`config.mk`:
```
export PLATFORM = ihp-sg13g2
export DESIGN_NAME = keypad_event_controller
export DESIGN_NICKNAME = d
export VERILOG_FILES = /design/src/rtl/keypad_event_controller.sv
export SDC_FILE = /design/constraint.sdc
export NUM_CORES = 1
export LEC_CHECK = 0
export BUFFER_PORTS_ARGS = -buffer_cell sg13g2_buf_2
export CAP_MARGIN = 20
export CORE_ASPECT_RATIO = 1.2
export CORE_MARGIN = 20
export CORE_UTILIZATION = 35
export DETAILED_ROUTE_END_ITERATION = 10
export SYNTH_ARGS = -nofsm -noshare
export SYNTH_HDL_FRONTEND = slang
export SYNTH_SLANG_ARGS = --single-unit
```
`constraint.sdc`:
```
create_clock -name clock -period 2 [get_ports clock]
set_input_delay 0.4 -clock clock [delete_from_list [all_inputs] [get_ports clock]]
set_output_delay 0.4 -clock clock [all_outputs]
set_load 0.01 [all_outputs]
```
`src/rtl/keypad_event_controller.sv`:
```
// keypad_event_controller
//   Scan-strobe prescaler, key-code debouncer and a small first-word-fall-through
//   event FIFO drained by a valid/ready consumer. Code 4'h0 means "no key".
//   Optional auto-repeat of a held key is built only when AUTO_REPEAT_EN is defined.
//
// FSM states:
//   state       | meaning
//   ------------+-------------------------------------------------------------
//   ST_IDLE     | no key held, waiting for a nonzero code
//   ST_DEBOUNCE | candidate code seen, counting identical samples
//   ST_PRESSED  | press accepted and event pushed, waiting for release/rollover
//   ST_RELEASE  | zero seen after a press, counting zero samples
module keypad_event_controller #(
  parameter int PRESCALE_DIV = 1000,
  parameter int STABLE_TICKS = 24,
  parameter int FIFO_DEPTH   = 8
`ifdef AUTO_REPEAT_EN
  ,
  parameter int REPEAT_DELAY = 250,
  parameter int REPEAT_RATE  = 60
`endif
) (
  input  logic       clock,
  input  logic       resetN,
  output logic       scanTick,
  input  logic [3:0] keyCode,
  output logic [3:0] eventData,
  output logic       eventValid,
  input  logic       eventReady,
  output logic [4:0] fifoCount,
  output logic       overflow,
  input  logic       clearOverflow
);

  localparam int PW = $clog2(PRESCALE_DIV);
  localparam int CW = $clog2(STABLE_TICKS + 1);
  localparam int AW = $clog2(FIFO_DEPTH);
  // A single stable sample is enough: every fresh code is accepted on sight.
  localparam bit INSTANT = (STABLE_TICKS == 1);

  typedef enum logic [1:0] {ST_IDLE, ST_DEBOUNCE, ST_PRESSED, ST_RELEASE} state_t;

  logic [PW-1:0] presc_cnt;
  state_t        state;
  logic [3:0]    cand;
  logic [CW-1:0] cnt;
  logic          new_code;
  logic          push;
  logic          pop;
  logic          full;
  logic          push_ok;
  logic          drop;
  logic [AW-1:0] rd_ptr;
  logic [AW-1:0] rd_next;
  logic [AW-1:0] wr_ptr;
  logic [3:0]    mem [FIFO_DEPTH];

`ifdef AUTO_REPEAT_EN
  localparam int RMAX = (REPEAT_DELAY > REPEAT_RATE) ? REPEAT_DELAY : REPEAT_RATE;
  localparam int RW   = $clog2(RMAX + 1);
  logic [RW-1:0] rep_tmr;
  logic          rep_tc;
  assign rep_tc = (rep_tmr == RW'(1));
`endif

  // Prescaler; scanTick is registered so it is high exactly while the count sits at DIV-1.
  always_ff @(posedge clock) begin
    if (!resetN) begin
      presc_cnt <= '0;
      scanTick  <= 1'b0;
    end else begin
      if (presc_cnt == PW'(PRESCALE_DIV - 1)) presc_cnt <= '0;
      else                                    presc_cnt <= presc_cnt + 1'b1;
      scanTick <= (presc_cnt == PW'(PRESCALE_DIV - 2));
    end
  end

  assign new_code = (keyCode != 4'h0) && (keyCode != cand);

  // Push decode; the pushed code always equals the sampled keyCode.
  always_comb begin
    push = 1'b0;
    if (scanTick) begin
      case (state)
        ST_IDLE:     push = INSTANT && (keyCode != 4'h0);
        ST_DEBOUNCE: push = (keyCode == cand) ? (cnt == CW'(STABLE_TICKS - 1)) : (INSTANT && new_code);
`ifdef AUTO_REPEAT_EN
        ST_PRESSED:  push = (INSTANT && new_code) || ((keyCode == cand) && rep_tc);
`else
        ST_PRESSED:  push = INSTANT && new_code;
`endif
        ST_RELEASE:  push = INSTANT && new_code;
        default:     push = 1'b0;
      endcase
    end
  end

  // Debounce FSM, advanced only on scan ticks.
  always_ff @(posedge clock) begin
    if (!resetN) begin
      state <= ST_IDLE;
      cand  <= 4'h0;
      cnt   <= '0;
    end else if (scanTick) begin
      case (state)
        ST_IDLE: begin
          if (keyCode != 4'h0) begin
            cand  <= keyCode;
            cnt   <= CW'(1);
            state <= INSTANT ? ST_PRESSED : ST_DEBOUNCE;
          end
        end
        ST_DEBOUNCE: begin
          if (keyCode == cand) begin
            cnt <= cnt + 1'b1;
            if (cnt == CW'(STABLE_TICKS - 1)) state <= ST_PRESSED;
          end else if (keyCode == 4'h0) begin
            state <= ST_IDLE;
          end else begin
            cand  <= keyCode;
            cnt   <= CW'(1);
            state <= INSTANT ? ST_PRESSED : ST_DEBOUNCE;
          end
        end
        ST_PRESSED: begin
          if (keyCode == 4'h0) begin
            cnt   <= CW'(1);
            state <= INSTANT ? ST_IDLE : ST_RELEASE;
          end else if (keyCode != cand) begin
            cand  <= keyCode;
            cnt   <= CW'(1);
            state <= INSTANT ? ST_PRESSED : ST_DEBOUNCE;
          end
        end
        ST_RELEASE: begin
          if (keyCode == 4'h0) begin
            cnt <= cnt + 1'b1;
            if (cnt == CW'(STABLE_TICKS - 1)) state <= ST_IDLE;
          end else if (keyCode == cand) begin
            state <= ST_PRESSED;
          end else begin
            cand  <= keyCode;
            cnt   <= CW'(1);
            state <= INSTANT ? ST_PRESSED : ST_DEBOUNCE;
          end
        end
        default: state <= ST_IDLE;
      endcase
    end
  end

`ifdef AUTO_REPEAT_EN
  // Repeat down-counter: reloads with the initial delay whenever the key is not being held in PRESSED.
  always_ff @(posedge clock) begin
    if (!resetN) begin
      rep_tmr <= RW'(REPEAT_DELAY);
    end else if (scanTick) begin
      if ((state == ST_PRESSED) && (keyCode == cand)) rep_tmr <= rep_tc ? RW'(REPEAT_RATE) : rep_tmr - 1'b1;
      else                                            rep_tmr <= RW'(REPEAT_DELAY);
    end
  end
`endif

  assign eventValid = (fifoCount != 5'd0);
  assign pop        = eventValid && eventReady;
  assign full       = (fifoCount == 5'(FIFO_DEPTH));
  assign push_ok    = push && (!full || pop);
  assign drop       = push && full && !pop;
  assign rd_next    = rd_ptr + 1'b1;

  // Event storage; no reset needed, contents are qualified by fifoCount.
  always_ff @(posedge clock) begin
    if (push_ok) mem[wr_ptr] <= keyCode;
  end

  // FIFO pointers, count, registered head and sticky overflow.
  always_ff @(posedge clock) begin
    if (!resetN) begin
      rd_ptr    <= '0;
      wr_ptr    <= '0;
      fifoCount <= 5'd0;
      overflow  <= 1'b0;
      eventData <= 4'h0;
    end else begin
      if (push_ok) wr_ptr <= wr_ptr + 1'b1;
      if (pop)     rd_ptr <= rd_next;
      case ({push_ok, pop})
        2'b10:   fifoCount <= fifoCount + 5'd1;
        2'b01:   fifoCount <= fifoCount - 5'd1;
        default: fifoCount <= fifoCount;
      endcase
      if (drop)               overflow <= 1'b1;
      else if (clearOverflow) overflow <= 1'b0;
      // Head follows the oldest entry; it holds its last value once the FIFO drains.
      if (fifoCount == 5'd0) begin
        if (push_ok) eventData <= keyCode;
      end else if (pop) begin
        if (fifoCount == 5'd1) begin
          if (push_ok) eventData <= keyCode;
        end else begin
          eventData <= mem[rd_next];
        end
      end
    end
  end

endmodule
```
`ihp-sg13g2_excerpts/config.mk`:
```
# Some lines of ihp-sg13g2/config.mk
# The design's config.mk overrides what is set with ?=.
export DONT_USE_CELLS += \
sg13g2_lgcp_1 \
sg13g2_sighold \
sg13g2_slgcp_1 \
sg13g2_dfrbp_2
export IO_PLACER_V ?= Metal2
export IO_PLACER_H ?= Metal3
export MIN_ROUTING_LAYER    ?= Metal2
export MAX_ROUTING_LAYER    ?= Metal5
```
`ihp-sg13g2_excerpts/tech.lef`:
```
# Some lines of ihp-sg13g2/lef/sg13g2_tech.lef
LAYER Metal1
  TYPE ROUTING ;
  DIRECTION HORIZONTAL ;
  PITCH 0.42 ;
  WIDTH 0.16 ;
END Metal1
LAYER Metal2
  TYPE ROUTING ;
  DIRECTION VERTICAL ;
  PITCH 0.48 ;
  WIDTH 0.20 ;
END Metal2
LAYER Metal3
  TYPE ROUTING ;
  DIRECTION HORIZONTAL ;
  PITCH 0.42 ;
  WIDTH 0.20 ;
END Metal3
LAYER Metal4
  TYPE ROUTING ;
  DIRECTION VERTICAL ;
  PITCH 0.48 ;
  WIDTH 0.20 ;
END Metal4
LAYER Metal5
  TYPE ROUTING ;
  DIRECTION HORIZONTAL ;
  PITCH 0.42 ;
  WIDTH 0.20 ;
END Metal5
# Some lines of ihp-sg13g2/lef/sg13g2_stdcell.lef
SITE CoreSite
  CLASS CORE ;
  SIZE 0.48 BY 3.78 ;
END CoreSite
```
`ihp-sg13g2_excerpts/setRC.tcl`:
```
# Some lines of ihp-sg13g2/setRC.tcl
# kohm/um and pF/um, for estimates until the routed wires are extracted.
set_layer_rc -layer Metal2 -resistance 2.53519E-03 -capacitance 1.69121E-04
set_layer_rc -layer Metal3 -resistance 1.54329E-03 -capacitance 1.82832E-04
set_layer_rc -layer Metal4 -resistance 6.31424E-04 -capacitance 1.66454E-04
set_layer_rc -layer Metal5 -resistance 6.84051E-04 -capacitance 8.57431E-05
set_wire_rc -signal -resistance 2.07259E-03 -capacitance 1.73072E-04
set_wire_rc -clock -resistance 2.48603E-03 -capacitance 1.44812E-04
```
`ihp-sg13g2_excerpts/cells.lib`:
```
/* Excerpt of the cell library that the flow read, with its values unchanged. It holds, for a
   selection of cell families, the type with the most total area after synthesis of run 1. Some
   cells of the worst setup path after layout of run 1 are included. Some of that path's arcs have
   their delay table, with only the index points near the path's slews and loads. Where several
   tables fit an arc's edges, the slowest sets its delay; tables that set no delay on this path are
   left out. Further tables are examples, with their first few index points only. Other cells,
   attributes and tables are omitted. */
/* ihp-sg13g2/lib/sg13g2_stdcell_typ_1p20V_25C.lib */
library (sg13g2_stdcell_typ_1p20V_25C) {
  delay_model : table_lookup;
  capacitive_load_unit (1,pf);
  leakage_power_unit : "1pW";
  time_unit : "1ns";
  voltage_unit : "1V";
  input_threshold_pct_fall : 50;
  input_threshold_pct_rise : 50;
  nom_temperature : 25;
  nom_voltage : 1.2;
  output_threshold_pct_fall : 50;
  output_threshold_pct_rise : 50;
  slew_lower_threshold_pct_fall : 20;
  slew_lower_threshold_pct_rise : 20;
  slew_upper_threshold_pct_fall : 80;
  slew_upper_threshold_pct_rise : 80;
  operating_conditions (sg13g2_stdcell_typ_1p20V_25C) {
    process : 1;
    temperature : 25;
    voltage : 1.2;
  }
  lu_table_template (TIMING_DELAY_7x7ds1) {
    variable_1 : input_net_transition;
    variable_2 : total_output_net_capacitance;
  }
  power_lut_template (passive_POWER_7x1ds1) {
    variable_1 : input_transition_time;
  }
  cell (sg13g2_and4_1) {
    area : 14.5152;
    pin (X) {
      direction : "output";
      function : "(A*B*C*D)";
      max_capacitance : 0.3;
      timing () {
        related_pin : "D";
        timing_sense : positive_unate;
        timing_type : combinational;
        cell_rise (TIMING_DELAY_7x7ds1) {
          index_1 ("0.174, 0.3294");
          index_2 ("0.039, 0.0648");
          values ( \
            "0.317811, 0.390374", \
            "0.352879, 0.425586" \
          );
        }
      }
    }
    pin (A) {
      direction : "input";
      capacitance : 0.00236977;
    }
    pin (B) {
      direction : "input";
      capacitance : 0.00249579;
    }
    pin (C) {
      direction : "input";
      capacitance : 0.00249119;
    }
    pin (D) {
      direction : "input";
      capacitance : 0.00249915;
    }
  }
  cell (sg13g2_dfrbpq_1) {
    area : 48.9888;
    cell_leakage_power : 510.516;
    pin (Q) {
      direction : "output";
      function : "IQ";
      max_capacitance : 0.3;
      timing () {
        related_pin : "CLK";
        timing_sense : non_unate;
        timing_type : rising_edge;
        cell_rise (TIMING_DELAY_7x7ds1) {
          index_1 ("0.0186, 0.0966");
          index_2 ("0.0234, 0.039");
          values ( \
            "0.221556, 0.264872", \
            "0.259702, 0.303134" \
          );
        }
      }
    }
    pin (CLK) {
      direction : "input";
      capacitance : 0.00276968;
      internal_power () {
        rise_power (passive_POWER_7x1ds1) {
          index_1 ("0.0186, 0.0966, 0.174");
          values ( \
            "0.0110468, 0.0106605, 0.0106869" \
          );
        }
      }
    }
    pin (D) {
      direction : "input";
      capacitance : 0.00141962;
    }
    pin (RESET_B) {
      direction : "input";
      capacitance : 0.00508666;
    }
    ff (IQ,IQN) {
      clear : "RESET_B'";
      clocked_on : "CLK";
      next_state : "D";
    }
  }
  cell (sg13g2_mux2_1) {
    area : 18.144;
    cell_leakage_power : 246.339;
    pin (X) {
      direction : "output";
      function : "(!S*A0)+(S*A1)";
      max_capacitance : 0.3;
      timing () {
        related_pin : "S";
        timing_sense : negative_unate;
        timing_type : combinational;
        when : "(A0 * !A1)";
        cell_rise (TIMING_DELAY_7x7ds1) {
          index_1 ("0.174, 0.3294");
          index_2 ("0.001, 0.0234");
          values ( \
            "0.169573, 0.238893", \
            "0.198968, 0.268352" \
          );
        }
      }
    }
    pin (A0) {
      direction : "input";
      capacitance : 0.00278055;
    }
    pin (A1) {
      direction : "input";
      capacitance : 0.00288461;
    }
    pin (S) {
      direction : "input";
      capacitance : 0.00505031;
    }
  }
  cell (sg13g2_nand2_1) {
    area : 7.2576;
    pin (Y) {
      direction : "output";
      function : "!(A*B)";
      max_capacitance : 0.3;
      timing () {
        related_pin : "A";
        timing_sense : negative_unate;
        timing_type : combinational;
        cell_fall (TIMING_DELAY_7x7ds1) {
          index_1 ("0.0966, 0.174, 0.3294");
          index_2 ("0.001, 0.0234, 0.039");
          values ( \
            "0.0529312, 0.165599, 0.230177", \
            "0.0657727, 0.201198, 0.27019", \
            "0.083334, 0.257155, 0.338092" \
          );
        }
      }
    }
    pin (A) {
      direction : "input";
      capacitance : 0.00288593;
    }
    pin (B) {
      direction : "input";
      capacitance : 0.00297812;
    }
  }
  cell (sg13g2_nand4_1) {
    area : 10.8864;
    pin (Y) {
      direction : "output";
      function : "!(A*B*C*D)";
      max_capacitance : 0.3;
      timing () {
        related_pin : "D";
        timing_sense : negative_unate;
        timing_type : combinational;
        cell_fall (TIMING_DELAY_7x7ds1) {
          index_1 ("0.0966, 0.174, 0.3294, 0.6408");
          index_2 ("0.0234, 0.039");
          values ( \
            "0.289985, 0.412895", \
            "0.313436, 0.436884", \
            "0.354015, 0.480567", \
            "0.422377, 0.557601" \
          );
        }
      }
    }
    pin (A) {
      direction : "input";
      capacitance : 0.00287103;
    }
    pin (B) {
      direction : "input";
      capacitance : 0.00301034;
    }
    pin (C) {
      direction : "input";
      capacitance : 0.00302907;
    }
    pin (D) {
      direction : "input";
      capacitance : 0.00299934;
    }
  }
  cell (sg13g2_nor2_1) {
    area : 7.2576;
    cell_leakage_power : 82.9235;
    pin (Y) {
      direction : "output";
      function : "!(A+B)";
      max_capacitance : 0.3;
    }
    pin (A) {
      direction : "input";
      capacitance : 0.00304068;
    }
    pin (B) {
      direction : "input";
      capacitance : 0.00291906;
    }
  }
  cell (sg13g2_nor3_1) {
    area : 9.072;
    pin (Y) {
      direction : "output";
      function : "!(A+B+C)";
      max_capacitance : 0.3;
      timing () {
        related_pin : "B";
        timing_sense : negative_unate;
        timing_type : combinational;
        cell_rise (TIMING_DELAY_7x7ds1) {
          index_1 ("0.0186, 0.0966, 0.174, 0.3294");
          index_2 ("0.001, 0.0234");
          values ( \
            "0.0713288, 0.270165", \
            "0.0964829, 0.298894", \
            "0.112423, 0.325133", \
            "0.133441, 0.375226" \
          );
        }
      }
    }
    pin (A) {
      direction : "input";
      capacitance : 0.00301098;
    }
    pin (B) {
      direction : "input";
      capacitance : 0.00302226;
    }
    pin (C) {
      direction : "input";
      capacitance : 0.00289876;
    }
  }
}
```
# [The excerpt's cells in the synthesized netlist of run 1]
[synth_cells_by_type] cell="dfrbpq_1" count=70 total_area_um2=3429.2
[synth_cells_by_type] cell="mux2_1" count=43 total_area_um2=780.2
[synth_cells_by_type] cell="nor2_1" count=26 total_area_um2=188.7
[synth_cells_by_type] cell="nand2_1" count=24 total_area_um2=174.2
[synth_cells_by_type] cell="nor3_1" count=16 total_area_um2=145.2
[synth_cells_by_type] cell="nand4_1" count=13 total_area_um2=141.5
[synth_cells_by_type] cell="and4_1" count=3 total_area_um2=43.5
[synth_cells_by_type] cell="other types (29)" count=185 total_area_um2=2275.3
[synth_cells_by_type] cell="all cells" count=380 total_area_um2=7177.8

# [Slew, load and delay along the final worst setup path of run 1]
# Loads are pin plus wire capacitance. Wire resistance can move a delay away from a plain table lookup.
[layout_launch] path_type="register to register" launch_clock_arrival_ns=0.2933
[layout_path_arcs] cell="dfrbpq_1" arc="CLK -> Q" edges="rise -> rise" wire_delay_in_ns=0.0000 input_transition_ns=0.0271 output_load_pF=0.0374 cell_delay_ns=0.2645
[layout_path_arcs] cell="nand2_1" arc="A -> Y" edges="rise -> fall" wire_delay_in_ns=0.0004 input_transition_ns=0.1568 output_load_pF=0.0188 cell_delay_ns=0.1666
[layout_path_arcs] cell="nor3_1" arc="B -> Y" edges="fall -> rise" wire_delay_in_ns=0.0003 input_transition_ns=0.1411 output_load_pF=0.0118 cell_delay_ns=0.2062
[layout_path_arcs] cell="and4_1" arc="D -> X" edges="rise -> rise" wire_delay_in_ns=0.0002 input_transition_ns=0.1902 output_load_pF=0.0434 cell_delay_ns=0.3333
[layout_path_arcs] cell="nand4_1" arc="D -> Y" edges="rise -> fall" wire_delay_in_ns=0.0013 input_transition_ns=0.1907 output_load_pF=0.0238 cell_delay_ns=0.3212
[layout_path_arcs] cell="mux2_1" arc="S -> X" edges="fall -> rise" wire_delay_in_ns=0.0002 input_transition_ns=0.2875 output_load_pF=0.0028 cell_delay_ns=0.1968
[layout_path_end] arrival_ns=1.7842 required_ns=2.1724 setup_slack_ns=0.3881

==> impl_metrics.csv, run 1 <==
group,metric,value,unit
floorplanning,nWellTaps,0,
synthesis,yosysMostFrequentCell,"dfrbpq_1",
timing,max_freq,620,MHz
finish,area_delta_synth_final,17.1,%
worst_setup_path,r2r-start,"state[0]",
drt,routedWlPerCell,24.0,µm
cts,ctsResizeCount,0,
pwr,power_switching,0.547,mW
drt,routed_wl,11700,µm
drt,dr_wl_metal3,4660,µm
timing,slew_headroom,82.9,%
run_status,status,"finished, violations left",
hold_path,hp-class,"primary input to flop",
cts,htreeDepth,4,
timing,fin_ws,388,ps
pwr,intPower,3.13,mW
synthesis,yosys-top-cells-area,"dfrbpq_1 48%, mux2_1 11%, mux4_1 3.7%",
floorplanning,die_x,171,µm
cts,ctsRootBufferMaster,"buf_8",
timing,fin_crit,1610,ps
synthesis,syn_inst,380,
grt,grt_pass1_vias,2885,
job,drv_cap,0,
grt,grt_pass1_wl,18700,µm
place,pre_cts_slack,255,ps
floorplanning,core,0.0197,mm²
floorplanning,rows,40,
place,dp_cells,462,
grt,grt-ovfl-total,0,
synthesis,synth_area,0.00718,mm²
cts,cts.clk_slew.worst_paths,30,ps
drt,firstDrtPassIters,4,
place,gp_congestion,0.453,
worst_setup_path,start_kind,"flop",
timing,fin_crit_sh,80.6,%
worst_setup_path,r2r-end,"mem[4][0]",
floorplanning,die-height,197,µm
worst_setup_path,crit_path_end_kind,"flop",
hold_path,hold-path-cell-count,3,
pwr,ir_worst_vdd,0.00471,V
floorplanning,dieArea,0.0336,mm²
timing,drv_fanout,1,
drt,detail-route-antenna-nets,0,
timing,rsz0062_at_grt,"false",
pwr,power_density,437,mW/mm²
cts,cts_setup_buffers,0,
finish,diodes,0,
place,port_buffers,19,
grt,grt_max_degree,17,
worst_setup_path,critPathKind,"flop to flop",
timing,maxSlewViolCount,0,
timing,final_hold_viol_count,0,
grt,antenna_found_initial,0,
timing,worst_pin_slew,429,ps
drt,vias,2914,
timing,skew,12.7,ps
drt,avgViaCountPerCell,5.96,
synthesis,ys_seq_area_share,47.8,%
cts,clock_path_buffers,2,
synthesis,yosys_warnings,1,
hold_path,hold_path_startpoint,"keyCode[3]",
finish,fillers,1165,
cts,clock-sinks,70,
synthesis,synth.distinct_cells,36,
drt,wl_metal4,190,µm
cts,cts_made_buffers,17,
worst_setup_path,crit_required,2170,ps
pwr,swShare,14.9,%
synthesis,avgSynthCellArea,18.9,µm²
floorplanning,start_util,36.4,%
synthesis,synth_ff_type,"dfrbpq_1",
grt,grtUsageTotal,5.05,%
synthesis,synth_top_cell_by_area,"dfrbpq_1",
floorplanning,pin_count,20,
finish,drive_above_1_share,10.0,%
cts,cts_tree,"built",
timing,setup-tns-final,0,ps
cts,ctsHoldBuffers,0,
run_status,violations,"max-fanout violations",
pwr,power.share.sequential,51.8,%
cts,insertion_delay,300,ps
pwr,p_comb_share,1.8,%
finish,nNetsFinal,489,
drt,first_iter_violations,135,
hold_path,holdPathEnd,"cand[3]",
synthesis,yosysTopAreaCellShare,47.8,%
worst_setup_path,worstPathArrival,1780,ps
place,hpwl,9000,µm
timing,setup_viol,0,
worst_setup_path,cp_max_fo,8,
drt,wl_metal2,6900,µm
worst_setup_path,r2r_slack,390,ps
worst_setup_path,r2r_cells,5,
synthesis,synth_common_cells,"70 x dfrbpq_1, 43 x mux2_1, 26 x nor2_1",
finish,final_cells,489,
synthesis,synth-seq-cells,70,
drt,drc,0,
pwr,clock_power_share,46.4,%
pwr,p_leak,756,nW
## sequential cells by signal, summed over array words and instances, names as in the netlist
register,flops
wr_ptr,3
presc_cnt,10
cnt,5
scanTick,1
fifoCount,5
mem,32
overflow,1
state,2
rd_ptr,3
cand,4
eventData,4
## worst max path at each step
stage                     from   endpoint  slack [ps]  cells after the start
floorplan           keyCode[0]     cnt[4]         570                      5
global placement    keyCode[1]  mem[0][1]         250                      7
detailed placement  keyCode[1]  mem[2][3]         260                      7
CTS                   state[0]  mem[2][3]         390                      6
global route          state[0]  mem[4][3]         300                      5
finish                state[0]  mem[4][0]         390                      5
## through the flow
step / utilization [%] / power [mW] / hold slack [ps] / area (µm²)
2_1_floorplan: - / 1.97 / 290 / 7680
3_3_place_gp: 38.5 / 1.98 / 303 / 7600
3_5_place_dp: 38.5 / 1.99 / 308 / 7600
4_1_cts: 42.6 / 3.70 / 305 / 8400
5_1_grt: 42.6 / 3.78 / 279 / 8400
6_report: 42.6 / 3.68 / 313 / 8400
## cell usage in the layout (no fill, tap or decap), types with 2 or more instances in the layout
cell type  count
nand2_1       24
and4_1         3
nor3_2         2
mux4_1         7
nor2b_1        6
or2_1          4
a221oi_1       2
buf_2         19
mux2_1        43
xnor2_1        8
nand3_1       14
a21o_1         3
tiehi         70
xor2_1        11
inv_1         22
nor4_1        10
o21ai_1       15
and2_1         8
inv_2          2
nor3_1        16
nor2_1        26
buf_1         29
nand4_1       13
or3_1          3
a21oi_1       12
buf_16        16
and3_1         4
nand2b_1      12
or4_1          4
dfrbpq_1      70
a21oi_2        2
nor4_2         6
## cell families (layout without fill, tap and decap cells)
family | Yosys count | after routing | synth area share [%]
xor gates and xnor gates | 19 | 19 | 3.84
muxes | 50 | 50 | 14.6
buffers and inverters | 49 | 89 | 7.53
DFF | 70 | 70 | 47.8
AOI/OAI and AO/OA | 34 | 34 | 4.75
other | 1 | 70 | 0.101
and+or+nand+nor | 157 | 157 | 21.4
## per-layer routing
layer   global-route usage [%]  share of wire [%]  vias to the layer above
Metal4                       0                1.6                        0
Metal3                    7.18                 40                       57
Metal1                       -                  -                     1532
Metal5                       0                  0                        -
Metal2                    13.7                 59                     1325
## layout make-up
type                            count  area, µm²  area share (%)
Timing Repair Buffer               48        383            4.56
Sequential cell                    70       3430            40.8
Clock inverter                     10       54.4           0.648
Clock buffer                       17        749            8.92
Tie cell                           70        508            6.04
Multi-Input combinational cell    260       3200            38.1
Inverter                           14       79.8           0.950
## worst max-delay path, stage by stage, from the launching register on
cell,delay (ps)
dfrbpq_1,260
nand2_1,170
nor3_1,210
and4_1,330
nand4_1,320
mux2_1,200
## power by group through the flow
stage	clock network [mW]	logic, mW	registers, mW
after detailed placement	0	0.0638	1.92
final	1.70	0.0660	1.91
after global routing	1.80	0.0747	1.90
after global placement	0	0.0625	1.92
after floorplan	0	0.0446	1.92
after CTS	1.73	0.0640	1.90
No activity file was read; power rests on OpenSTA's default activity.
==> inputs of run 2 (changes only) <==
Clock period 2 ns to 1.45 ns, I/O delays scaled along.
==> impl_metrics.csv, run 2 (same netlist as run 1, synthesis figures left out) <==
group,metric,value,unit
run_status,status,"finished, violations left",
run_status,violations,"max-fanout violations",
timing,skew,5.66,ps
finish,regArea,0.00343,mm²
drt,drc,0,
floorplanning,rows,40,
finish,diodes,0,
floorplanning,die_x,171,µm
cts,cts_made_buffers,17,
cts,htreeDepth,4,
drt,wl_metal2,7010,µm
grt,grt_max_degree,17,
job,drv_cap,0,
drt,firstDrtPassIters,4,
drt,vias,2977,
worst_setup_path,path_cells,"nor4_2 -> buf_1 -> nand2b_2 -> buf_2",
finish,reg_top3,"mem x32, presc_cnt x10",
timing,whs,221,ps
cts,insertion_delay,300,ps
cts,clock_path_buffers,2,
place,dp_cells,488,
cts,ctsRootBufferMaster,"buf_8",
drt,detail-route-antenna-nets,0,
timing,worst_pin_slew,331,ps
timing,fin_crit_sh,93.6,%
finish,nNetsFinal,515,
cts,ctsHoldBuffers,0,
timing,setup-tns-final,0,ps
drt,routed_wl,12100,µm
finish,largest_reg_flops,32,
finish,area_delta_synth_final,20.9,%
drt,avgViaCountPerCell,5.78,
pwr,power_density,585,mW/mm²
cts,cts.clk_slew.worst_paths,30,ps
cts,cts_tree,"built",
timing,max_freq,737,MHz
floorplanning,pin_count,20,
worst_setup_path,worstPathArrival,1070,ps
grt,grt_pass1_vias,3134,
cts,clock-sinks,70,
place,port_buffers,19,
timing,fin_ws,92.9,ps
worst_setup_path,cp_max_fo,7,
grt,grt-ovfl-total,0,
place,hpwl,9260,µm
worst_setup_path,crit_path_end_kind,"output port",
drt,wl_metal4,365,µm
finish,multi_input_area,0.00321,mm²
grt,grt_pass1_wl,19600,µm
grt,grtUsageTotal,5.20,%
timing,fin_crit,1360,ps
worst_setup_path,critical_path.slowest_cell,"dfrbpq_1",
timing,setup_viol,0,
worst_setup_path,crit_required,1160,ps
finish,final_cell_mix,"70 x dfrbpq_1, 70 x tiehi, 43 x mux2_1",
pwr,ir_worst_vdd,0.00616,V
floorplanning,core,0.0197,mm²
timing,maxSlewViolCount,0,
pwr,p_leak,735,nW
timing,drv_fanout,1,
finish,fillers,1186,
timing,slew_headroom,86.8,%
worst_setup_path,cpPeakStageDelay,240,ps
place,gp_congestion,0.453,
drt,top_layer_used,"Metal4",
drt,first_iter_violations,126,
grt,antenna_found_initial,0,
floorplanning,dieArea,0.0336,mm²
timing,rsz0062_at_grt,"false",
drt,dr_wl_metal3,4720,µm
finish,drive_above_1_share,12.6,%
worst_setup_path,critPathKind,"flop to output port",
finish,final_cells,515,
finish,largest-register,"mem",
place,pre_cts_slack,0.328,ps
hold_path,hp-class,"primary input to flop",
timing,final_hold_viol_count,0,
floorplanning,die-height,197,µm
drt,routedWlPerCell,23.5,µm
floorplanning,start_util,36.4,%
floorplanning,nWellTaps,0,
worst_setup_path,start_kind,"flop",
run 2: repair_timing:
| action | in CTS | in global routing |
|---|---|---|
| setup endpoints to repair | 0 | 10 |
| resized for setup | 0 | 2 |
| setup buffers | 0 | 0 |
| endpoints found under the hold margin | 0 | 0 |
run 2: critical path, delay by kind of cell, from the launching register on:
| family | cells | cell delay, ps |
|---|---|---|
| simple gates | 2 | 280 |
| flops | 1 | 240 |
| buf+inv | 2 | 250 |
run 2: layout make-up:
type                            count  area share (%)
Clock buffer                       17            8.63
Clock inverter                     10           0.627
Inverter                           14           0.920
Multi-Input combinational cell    260            37.0
Sequential cell                    70            39.5
Tie cell                           70            5.85
Timing Repair Buffer               74            7.44
run 2: metrics by stage:
stage / utilization, % / power (mW) / area (µm²)
final: 44.0 / 5.08 / 8680
after global routing: 44.0 / 5.21 / 8680
after CTS: 43.9 / 5.11 / 8670
after detailed placement: 39.8 / 2.74 / 7860
after global placement: 39.8 / 2.74 / 7860
after floorplan: - / 2.71 / 7680
run 2: final timing paths:
path,from,endpoint,slack (ps),cells past startpoint
setup / recovery,fifoCount[2],eventValid,90,4
hold / removal,clearOverflow,overflow,220,4
hold reg to reg,mem[6][1],mem[6][1],310,1
setup reg to reg,cnt[1],mem[1][2],140,7
run 2: report_power, final:
group | switching, mW | internal [mW] | total, mW
clock | 0.684 | 1.67 | 2.35
sequential | 0.00542 | 2.62 | 2.63
combinational | 0.0693 | 0.0255 | 0.0948
run 2: layer usage:
metal	up-vias	track usage (%)
Metal1	1593	-
Metal2	1314	14.2
Metal3	70	7.29
Metal4	0	0.0268
Metal5	-	0
==> inputs of run 3 (changes only) <==
Settings changed: TNS_END_PERCENT set to 20.
Clock period 1.45 ns to 1.57 ns, I/O delays scaled along.
==> impl_metrics.csv, run 3 (same netlist as run 1, synthesis figures left out) <==
group,metric,value,unit
timing,slew_headroom,86.3,%
run_status,violations,"max-fanout violations",
pwr,p_leak,749,nW
hold_path,hp-class,"primary input to flop",
worst_setup_path,path_cells,"nor3_2 -> nand4_1 -> nand4_1 -> buf_1 -> or3_1 -> mux2_1",
floorplanning,nWellTaps,0,
job,drv_cap,0,
timing,setup-tns-final,0,ps
timing,fin_crit_sh,91.9,%
finish,largest-register,"mem",
cts,ctsHoldBuffers,0,
timing,fin_crit,1440,ps
timing,drv_fanout,1,
finish,largest_reg_flops,32,
cts,ctsResizeCount,0,
finish,diodes,0,
place,gp_congestion,0.453,
worst_setup_path,worst-path-buf-inv,1,
finish,nNetsFinal,504,
timing,fin_ws,128,ps
cts,ctsRootBufferMaster,"buf_8",
pwr,ir_worst_vdd,0.00702,V
worst_setup_path,critPathKind,"flop to flop",
drt,avgViaCountPerCell,5.83,
cts,clock_path_buffers,2,
grt,grtUsageTotal,5.14,%
timing,rsz0062_at_grt,"false",
timing,whs,239,ps
place,pre_cts_slack,40.2,ps
place,placed_area,0.00774,mm²
grt,antenna_found_initial,0,
worst_setup_path,r2r-end,"mem[3][3]",
worst_setup_path,cp_max_fo,7,
worst_setup_path,cpPeakStageDelay,250,ps
timing,skew,5.47,ps
floorplanning,start_util,36.4,%
worst_setup_path,start_kind,"flop",
floorplanning,rows,40,
drt,detail-route-antenna-nets,0,
finish,reg_top3,"mem x32, presc_cnt x10",
floorplanning,core,0.0197,mm²
drt,first_iter_violations,134,
floorplanning,die_x,171,µm
worst_setup_path,crit_end,"mem[3][3]",
timing,max_freq,693,MHz
drt,routedWlPerCell,23.8,µm
timing,maxSlewViolCount,0,
finish,finalInstanceArea,0.00854,mm²
worst_setup_path,r2r_slack,130,ps
finish,fillers,1168,
worst_setup_path,worstPathArrival,1620,ps
timing,final_hold_viol_count,0,
cts,cts_setup_buffers,0,
floorplanning,pin_count,20,
place,hpwl,9060,µm
timing,worst_pin_slew,344,ps
drt,firstDrtPassIters,4,
grt,grt_pass1_wl,19300,µm
worst_setup_path,crit_path_end_kind,"flop",
finish,drive_above_1_share,10.9,%
finish,area_delta_synth_final,19.0,%
worst_setup_path,startpoint,"fifoCount[2]",
pwr,power.total,4.68,mW
cts,htreeDepth,4,
drt,routed_wl,12000,µm
worst_setup_path,r2r-start,"fifoCount[2]",
finish,final_cell_mix,"70 x dfrbpq_1, 70 x tiehi, 43 x mux2_1",
place,port_buffers,19,
worst_setup_path,r2r_cells,6,
floorplanning,die-height,197,µm
timing,setup_viol,0,
cts,cts.clk_slew.worst_paths,30,ps
drt,drc,0,
cts,insertion_delay,300,ps
drt,vias,2937,
grt,grt_pass1_vias,2970,
floorplanning,dieArea,0.0336,mm²
cts,cts_made_buffers,17,
pwr,power_density,548,mW/mm²
worst_setup_path,cp_num_cells,6,
cts,clock-sinks,70,
worst_setup_path,crit_required,1750,ps
grt,grt-ovfl-total,0,
worst_setup_path,cp_top_family,"simple AND/OR/NAND/NOR gates",
worst_setup_path,cpMostUsedCell,"nand4_1",
grt,grt_max_degree,17,
run_status,status,"finished, violations left",
worst_setup_path,critical_path.slowest_cell,"dfrbpq_1",
cts,cts_tree,"built",
-- run 3: cell count changes in the layout (fill, tap and decap cells not counted) --
cell	delta
buf_1	-3
buf_2	-7
buf_4	+2
buf_8	-3
nand2b_1	+1
nand2b_2	-1
nor3_1	+1
nor3_2	-1
-- run 3: where the power goes --
part           internal [mW]  total [mW]  switching (mW)
clock network           1.54        2.17           0.630
logic                 0.0220      0.0849          0.0629
registers               2.42        2.43         0.00477
total                   3.99        4.68           0.697
-- run 3: tightest hold or removal path: stages --
cell and delay [ps]:
buf_2 100, o21ai_1 50, a21oi_1 30
-- run 3: final cells by class --
class / count / area [µm²] / area share (%)
sequential: 70 / 3430 / 40.2
clock buffer: 17 / 749 / 8.77
multi-input combinational: 260 / 3200 / 37.5
clock inverter: 10 / 54.4 / 0.637
inverter: 14 / 79.8 / 0.935
tie: 70 / 508 / 5.95
timing repair buffer: 63 / 519 / 6.08
-- run 3: per-stage QoR --
| stage | instances | util, % |
|---|---|---|
| floorplan | 449 | - |
| global placement | 477 | 39.2 |
| detailed placement | 477 | 39.2 |
| CTS | 504 | 43.3 |
| global route | 504 | 43.3 |
| finish | 504 | 43.3 |
-- run 3: worst min-delay path by stage --
stage                 start      endpoint  slack (ps)  cells past startpoint
2_1_floorplan  presc_cnt[0]  presc_cnt[0]         290                      1
3_3_place_gp        cand[3]       cand[3]         310                      2
3_5_place_dp        cand[3]       cand[3]         310                      2
4_1_cts          keyCode[0]       cand[0]         230                      3
5_1_grt          keyCode[0]       cand[0]         240                      3
6_report             resetN        cnt[0]         240                      3
-- run 3: per-layer routing --
metal	wire, µm	vias up	track usage [%]
Metal4	269	3	0
Metal5	18	-	0
Metal2	6860	1312	13.8
Metal3	4840	58	7.46
Metal1	-	1564	-
